**src/rtl/crc_pkg.sv**
```systemverilog
// crc_pkg: shared CRC-5 scheduler constants and FSM state encoding
package crc_pkg;
  localparam int DATA_W = 10;
  localparam int CRC_W = 5;
  localparam logic [CRC_W-1:0] POLY = 5'b00101;
  typedef enum logic [1:0] {IDLE, SHIFT, OUT} state_t;
endpackage

```
**src/rtl/crc5_serial.sv**
```systemverilog
// crc5_serial: bit-serial MSB-first CRC register (clk, rst async, clr, en, bit_in -> crc)
module crc5_serial #(
  parameter int CRC_W = crc_pkg::CRC_W,
  parameter logic [CRC_W-1:0] POLY = crc_pkg::POLY
) (
  input  logic             clk,
  input  logic             rst,
  input  logic             clr,
  input  logic             en,
  input  logic             bit_in,
  output logic [CRC_W-1:0] crc
);
  logic fb;
  assign fb = crc[CRC_W-1] ^ bit_in;
  always_ff @(posedge clk or posedge rst)
    if (rst) crc <= '0;
    else if (clr) crc <= '0;
    else if (en) crc <= {crc[CRC_W-2:0], 1'b0} ^ (fb ? POLY : '0);
endmodule

```
**src/rtl/crc_sched.sv**
```systemverilog
// crc_sched: round-robin 2-requester arbiter feeding a bit-serial CRC-5 codeword generator
// ports: clk, rst (async), req[1:0], data0/data1 payloads -> gnt pulse, busy,
//        out_valid/out_id/data_out {payload,crc} with out_ready handshake
module crc_sched #(
  parameter int DATA_W = crc_pkg::DATA_W,
  parameter int CRC_W = crc_pkg::CRC_W,
  parameter logic [CRC_W-1:0] POLY = crc_pkg::POLY
) (
  input  logic                    clk,
  input  logic                    rst,
  input  logic [1:0]              req,
  input  logic [DATA_W-1:0]       data0,
  input  logic [DATA_W-1:0]       data1,
  output logic [1:0]              gnt,
  output logic                    busy,
  output logic                    out_valid,
  output logic                    out_id,
  output logic [DATA_W+CRC_W-1:0] data_out,
  input  logic                    out_ready
);
  import crc_pkg::*;
  localparam int CNT_W = $clog2(DATA_W + 1);
  state_t state, nxt;
  logic [DATA_W-1:0] payload, sh;
  logic [CNT_W-1:0] cnt;
  logic [CRC_W-1:0] crc;
  logic ptr, id, win, take, done, acc;
  // ptr holds the last winner; reset to 1 so requester 0 is favoured first
  assign win = &req ? ~ptr : req[1];
  assign take = state == IDLE && |req;
  // cnt reaches DATA_W one cycle after the last bit, so the CRC is final when OUT loads
  assign done = state == SHIFT && cnt == CNT_W'(DATA_W);
  assign acc = state == OUT && out_ready;
  assign busy = state != IDLE;
  crc5_serial #(.CRC_W(CRC_W), .POLY(POLY)) u_crc (
    .clk(clk),
    .rst(rst),
    .clr(take),
    .en(state == SHIFT && !done),
    .bit_in(sh[DATA_W-1]),
    .crc(crc)
  );
  always_ff @(posedge clk or posedge rst)
    if (rst) state <= IDLE;
    else state <= nxt;
  always_comb begin
    nxt = state;
    nxt = take ? SHIFT : done ? OUT : acc ? IDLE : state;
  end
  always_ff @(posedge clk or posedge rst)
    if (rst) begin
      gnt <= '0;
      ptr <= 1'b1;
      id <= 1'b0;
      payload <= '0;
      sh <= '0;
      cnt <= '0;
      out_valid <= 1'b0;
      out_id <= 1'b0;
      data_out <= '0;
    end else begin
      gnt <= take ? (win ? 2'b10 : 2'b01) : 2'b00;
      if (take) begin
        ptr <= win;
        id <= win;
        payload <= win ? data1 : data0;
        sh <= win ? data1 : data0;
        cnt <= '0;
      end else if (state == SHIFT && !done) begin
        sh <= {sh[DATA_W-2:0], 1'b0};
        cnt <= cnt + 1'b1;
      end
      if (done) begin
        out_valid <= 1'b1;
        out_id <= id;
        data_out <= {payload, crc};
      end else if (acc) begin
        out_valid <= 1'b0;
        out_id <= 1'b0;
        data_out <= '0;
      end
    end
endmodule

```
**config.mk**
```make
export PLATFORM = ihp-sg13g2
export DESIGN_NAME = crc_sched
export DESIGN_NICKNAME = d
export VERILOG_FILES = /design/src/rtl/crc_pkg.sv /design/src/rtl/crc5_serial.sv /design/src/rtl/crc_sched.sv
export SDC_FILE = /design/constraint.sdc
export NUM_CORES = 1
export LEC_CHECK = 0
export ABC_AREA = 1
export BUFFER_PORTS_ARGS = -buffer_cell sg13g2_buf_1
export CAP_MARGIN = 30
export CORE_ASPECT_RATIO = 0.9
export CORE_MARGIN = 20
export CORE_UTILIZATION = 50
export DETAILED_ROUTE_END_ITERATION = 8
export GPL_TIMING_DRIVEN = 1
export PLACE_DENSITY = 0.73
export SYNTH_ARGS = -nofsm -noshare
export SYNTH_HDL_FRONTEND = slang
export SYNTH_SLANG_ARGS = --single-unit
export TNS_END_PERCENT = 50
```
**constraint.sdc**
```tcl
create_clock -name clk -period 2.6 [get_ports clk]
set_input_delay 0.52 -clock clk [delete_from_list [all_inputs] [get_ports clk]]
set_output_delay 0.52 -clock clk [all_outputs]
set_load 0.02 [all_outputs]
```
### Word level (Yosys, flattened, before mapping)

Cells that the tools add are included.

| word-level totals | value |
|---|---|
| word-level logic and storage cells | 49 |
| output and inout port bits | 20 |
| register bits | 52 |
| input bits | 25 |

| operators by class | value |
|---|---|
| equal/unequal tests | 3 |
| multiplexer cells | 19 |
| reduce and logical (&&, ||, !) cells | 12 |
| bitwise logic cells | 3 |
| add/subtract/negate cells | 1 |

Operator list:

| kind | count |
|---|---|
| 2-to-1 mux 10 bit | 3 |
| 2-to-1 mux 15 bit | 2 |
| 2-to-1 mux 2 bit | 5 |
| 2-to-1 mux 5 bit | 2 |
| 2-to-1 mux 4 bit | 2 |
| nonzero test 2 bit | 3 |
| XOR 5 bit | 1 |
| adder 4 x 1 -> 4 bit (second input constant) | 1 |
| equality test 4 bit (second input constant) | 1 |
| logical AND 1 bit | 4 |
| 2-to-1 mux 1 bit | 4 |
| 2-to-1 mux 3 bit | 1 |
| nonzero test 3 bit | 1 |
| equality test 2 x 1 -> 1 bit (second input constant) | 1 |
| equality test 2 bit (second input constant) | 1 |
| zero test 2 bit | 1 |
| AND reduction 2 bit | 1 |
| OR reduction 2 bit | 1 |
| zero test 1 bit | 1 |
| inverter 1 bit | 1 |
| XOR 1 bit | 1 |

### Logic depth before layout (Yosys ltp)

| depth | value |
|---|---|
| depth after elaboration | 6 |
| gate-level depth with buffers | 9 |
| gate-level depth less buffers | 8 |

### Cells and area by module

A second synthesis with hierarchy kept.

| unflattened totals | value |
|---|---|
| cells, all modules | 272 |
| area, all modules | 4329.1 sq um |

Modules (own cells, without submodules):

| module | area an instance (sq um) | cells each | seq. area each (sq um) | times used |
|---|---|---|---|---|
| crc_sched | 3877.3 | 242 | 2302.5 | 1 |
| crc5_serial | 451.8 | 30 | 244.9 | 1 |

### Least setup slack after synthesis

Ideal clock, no wire load.

| timing path | value |
|---|---|
| kind | input -> register |
| start | input req[0] |
| end | register cnt[3] |
| setup time | 123 ps |
| path slack | 1432 ps |
| cell stages on the path | 5 |
| data required time | 2477 ps |
| arrival | 1045 ps |
| path through | o21ai_1 > buf_2 > buf_2 > o21ai_1 > a21oi_1 |

| on the way | value |
|---|---|
| longest elaborated chain between the ends | 3 |

RTL lines:

| item | line | RTL |
|---|---|---|
| from (decl) | crc_sched.sv:11 | `input logic [1:0] req,` |
| OR reduction 2 bit (*) | crc_sched.sv:30 | `assign take = state == IDLE && \|req;` |
| logical AND 1 bit (*) | crc_sched.sv:30 |  |
| 2-to-1 mux 4 bit or nonzero test 2 bit (tied branches) | -- |  |
| to (signal assigned) | crc_sched.sv:71 | `cnt <= cnt + 1'b1;` |
| to (decl) | crc_sched.sv:25 | `logic [CNT_W-1:0] cnt;` |

Mark *: on every way between the ends. The rest lies on a longest branch, timed or not.
A chain may end at the register's enable or synchronous reset.

### Final worst setup path

| timing path | value |
|---|---|
| start | input req[1] |
| end | register sh[6] |

| on the way | value |
|---|---|
| longest elaborated chain between the ends | 4 |

RTL lines:

| item | line | RTL |
|---|---|---|
| AND reduction 2 bit | crc_sched.sv:29 | `assign win = &req ? ~ptr : req[1];` |
| 2-to-1 mux 1 bit | crc_sched.sv:29 |  |
| 2-to-1 mux 10 bit | crc_sched.sv:67 | `sh <= win ? data1 : data0;` |
| 2-to-1 mux 10 bit | crc_sched.sv:63 | `if (take) begin` |
| to (signal assigned) | crc_sched.sv:67 |  |
| to (signal assigned) | crc_sched.sv:70 | `sh <= {sh[DATA_W-2:0], 1'b0};` |
| to (decl) | crc_sched.sv:24 | `logic [DATA_W-1:0] payload, sh;` |

Several ways; a longest one is shown, not always the timed one.

==> results.md <==
- The post-synthesis sequential element count is 52.
- Once the floorplan was initialized, standard cells occupied between 50 and 60% of the core.
- Data on the critical path arrives at its endpoint at roughly 1.5 ns.
- Routability-driven placement finished with a final weighted congestion of ~0.53.
- The post-route setup TNS is 0 ns.
- The number of cells on the worst reg-to-reg path is 9.
- The number of vias per cell after detailed routing is 5.60.
- The final clock period utilization by the worst path is between 50% and 60%.
- The number of antenna diodes in the final layout is 0.
- The number of CTS-inserted buffers is 9.
- Hold is met by 0.291 ns.
- In this run the mean area of a mapped cell was 16.2 um^2.
- After detailed routing, the average wire length per cell comes to approximately 22 um.
- The total grt overflow is 0.
- The area inside the core boundary is 8020 um^2.
- For this design the ratio of total power to cell area is a little under 300 nW/um^2.
- Once routing completed, OpenROAD measured the worst setup slack at approximately 1.3 ns.
- For this block, the initial DRC count from the detailed router was 79.
- The startpoint-to-endpoint class of the critical path is in2reg.
- The worst register-to-register path ends at sh[6].
- Synthesis produced a netlist with a net count of roughly 290.
- STA puts the critical path data required time at approximately 2.7 ns.
- The setup check on the worst reg-to-reg path leaves a slack of 1.36 ns.
- The design draws about 1.4 mW.
- The port buffer count is 44.
- Of all nets on the critical path, the largest fanout is 7.
- Summing all placed instances gives a cell area of about 4600 um^2.
- The max-cap check violation count is 0.
- The number of sinks driven by the clock tree is 52.
- Tracing the worst setup path back leads to its startpoint at req[1].
- The TritonCTS clock tree is built.
- In the global route stage, overall resource usage came out at slightly above 6%.
- For this design, the CTS-stage hold fixing added 0 buffers.
- The routed layout has 1,847 vias.
- The number of global-route vias before repair is 1,977.
- The clock transition at the registers of the reported paths is roughly 0.050 ns.
- In this run the number of H-tree levels came out at 3.
- The proportion of netlist area held by the largest area contributor is approximately 60%.
- The flow inserted 0 tap cells.
- The tightest slew margin relative to the limit is 90.2%.
- Sequential cells were found to cover between 60% and 70% of the synthesized design area.
- Timing would allow up to about 750 MHz.
- After floorplanning, the core was divided into 22 placement rows.
- The number of failing setup endpoints in the final timing report is 0.
- After the flow finishes, the layout carries non-filler instances totaling between 300 and 400.
- Buffers added to address setup during post-CTS repair amount to 0.
- Detailed placement ended at an HPWL of 5830 um.
- The path class of the tightest hold or removal check is reg2reg.
- The max-fanout violation count is 0.
- The number of antenna violations at the first check in global routing is 0.
- The worst setup path is launched from an input port.
- After detailed routing, the number of remaining DRC violations is 0.
- The flow ran to the end, and the final reports show no timing, DRC or antenna violations.
- At the pin with the least slew margin, the transition time is ~0.24 ns.
- The leakage component of the power is between 200 and 250 nW.
- The most common flop cell mapped by yosys is dfrbpq_1.
- The post-CTS resize count is 0.
- Between clock sinks in the finished design, the worst skew comes to between 0.003 and 0.004 ns.
- The endpoint type of the worst setup path is a register.
- The die is about 130 um tall.
- The final count of hold timing violations is 0.
- The cell area that synthesis handed to floorplanning was 4230 um^2.
- The count of mapped cells out of synthesis is about 260.
- The clock passes through at most 2 buffers.
- Setup repair after global routing left no endpoint under its margin.
- By area the synthesized netlist is led by dfrbpq_1 60%, nand2_1 8.2%, nor2_1 5.2%, o21ai_1 5.2%, inv_1 4.6%.
- The clock tree root buffer cell is buf_4.
- The first-pass iteration count of the detailed router is 4.
- The overall die width is roughly 140 um.
- The clock period could shrink to roughly 1.3 ns.
- The area growth from synthesis to layout is 12.7%.
- The instance count after placement with tap cells included is 317.
- Summing all non-filler instances in the final layout gives an area of about 4800 um^2.
- The final-report max-slew violation count is 0.
- The global-route wire length before repair is approximately 12,000 um.
- The die covers roughly 17,000 um^2.
- The total I/O pin count is 45.
- For this run, the share of the core covered by cells in the final layout is 59.4%.
- The most critical setup path has its endpoint at sh[6].
- The final routed wirelength across all metal layers is 7330 um.
- The number of different library cells used by synthesis comes to 18.
- The launch point of the worst reg-to-reg path is state[1].
- Leaving out fill and tap cells, the most frequent cell in the layout is buf_1.
- The post-route netlist has about 7.6% of its cells at a drive strength greater than 1.
- Across the VDD grid, the largest voltage drop is around 3.8 mV.
- The clock network latency to the later pin of the worst-skew pair is 0.24 ns.
- The largest net degree at the start of global routing is 9.
- In the layout the commonest cells are 64 x buf_1, 52 x dfrbpq_1, 48 x nand2_1, 40 x inv_1, 30 x nor2_1.
- The largest area contributor in the netlist is dfrbpq_1.
- The yosys synthesis warning count is 1.
- The number of routed nets with antenna violations is 0.
- The post-layout net count is 353.
- The pre-CTS worst setup slack is around 1 ns.
==> layer usage <==
metal,global-route usage (%),wire [um]
Metal2,14.8,3580
Metal3,10.5,3590
Metal4,0.194,160
Metal5,0,0
==> registers in the layout (all words and copies together) (netlist names) <==
| signal | count |
|---|---|
| cnt | 4 |
| data_out | 15 |
| gnt | 2 |
| id | 1 |
| out_id | 1 |
| out_valid | 1 |
| payload | 10 |
| ptr | 1 |
| sh | 10 |
| state | 2 |
| u_crc.crc | 5 |
==> area by class of cell <==
type,instances,area (um^2)
Clock buffer,9,131
Clock inverter,4,21.8
Fill cell,432,3260
Inverter,38,210
Multi-Input combinational cell,163,1390
Sequential cell,52,2550
Timing Repair Buffer,64,464
==> logic make-up (layout without fill, tap and decap cells) <==
group / count (synthesis) / count (layout) / share of synthesized area, %
AOI/OAI and AO/OA: 44 / 44 / 9.83
xor gates and xnor gates: 2 / 2 / 0.687
buffers and inverters: 46 / 115 / 6.82
DFF: 52 / 52 / 60.3
and+or+nand+nor: 117 / 117 / 22.4
==> cell usage after synthesis (4+ instances only) <==
| library cell | n |
|---|---|
| a21o_1 | 4 |
| a21oi_1 | 15 |
| buf_2 | 7 |
| dfrbpq_1 | 52 |
| inv_1 | 36 |
| nand2_1 | 48 |
| nand2_2 | 9 |
| nand3_1 | 18 |
| nor2_1 | 30 |
| nor2_2 | 5 |
| nor3_1 | 5 |
| o21ai_1 | 24 |
==> how the worst min path moves through the flow <==
stage / start / to / depth (start not counted)
after floorplan: cnt[3] / cnt[3] / 1
after global placement: payload[5] / data_out[10] / 2
after detailed placement: id / out_id / 2
after CTS: payload[7] / data_out[12] / 2
after global routing: payload[9] / data_out[14] / 2
final: payload[7] / data_out[12] / 2
==> power by group <==
part / internal, mW / switching (mW)
clock network: 0.132 / 0.169
registers: 1.06 / 0.00686
logic: 0.0167 / 0.0242
total: 1.20 / 0.200
==> worst max-delay path, stage by stage <==
cell	delay, ns
buf_1	0.10
o21ai_1	0.07
buf_1	0.13
nor2_2	0.14
buf_1	0.26
nand2_2	0.09
nand2_1	0.05
nor2_1	0.05
nor2_1	0.05
Note: power is estimated with default switching activity, not from simulation.
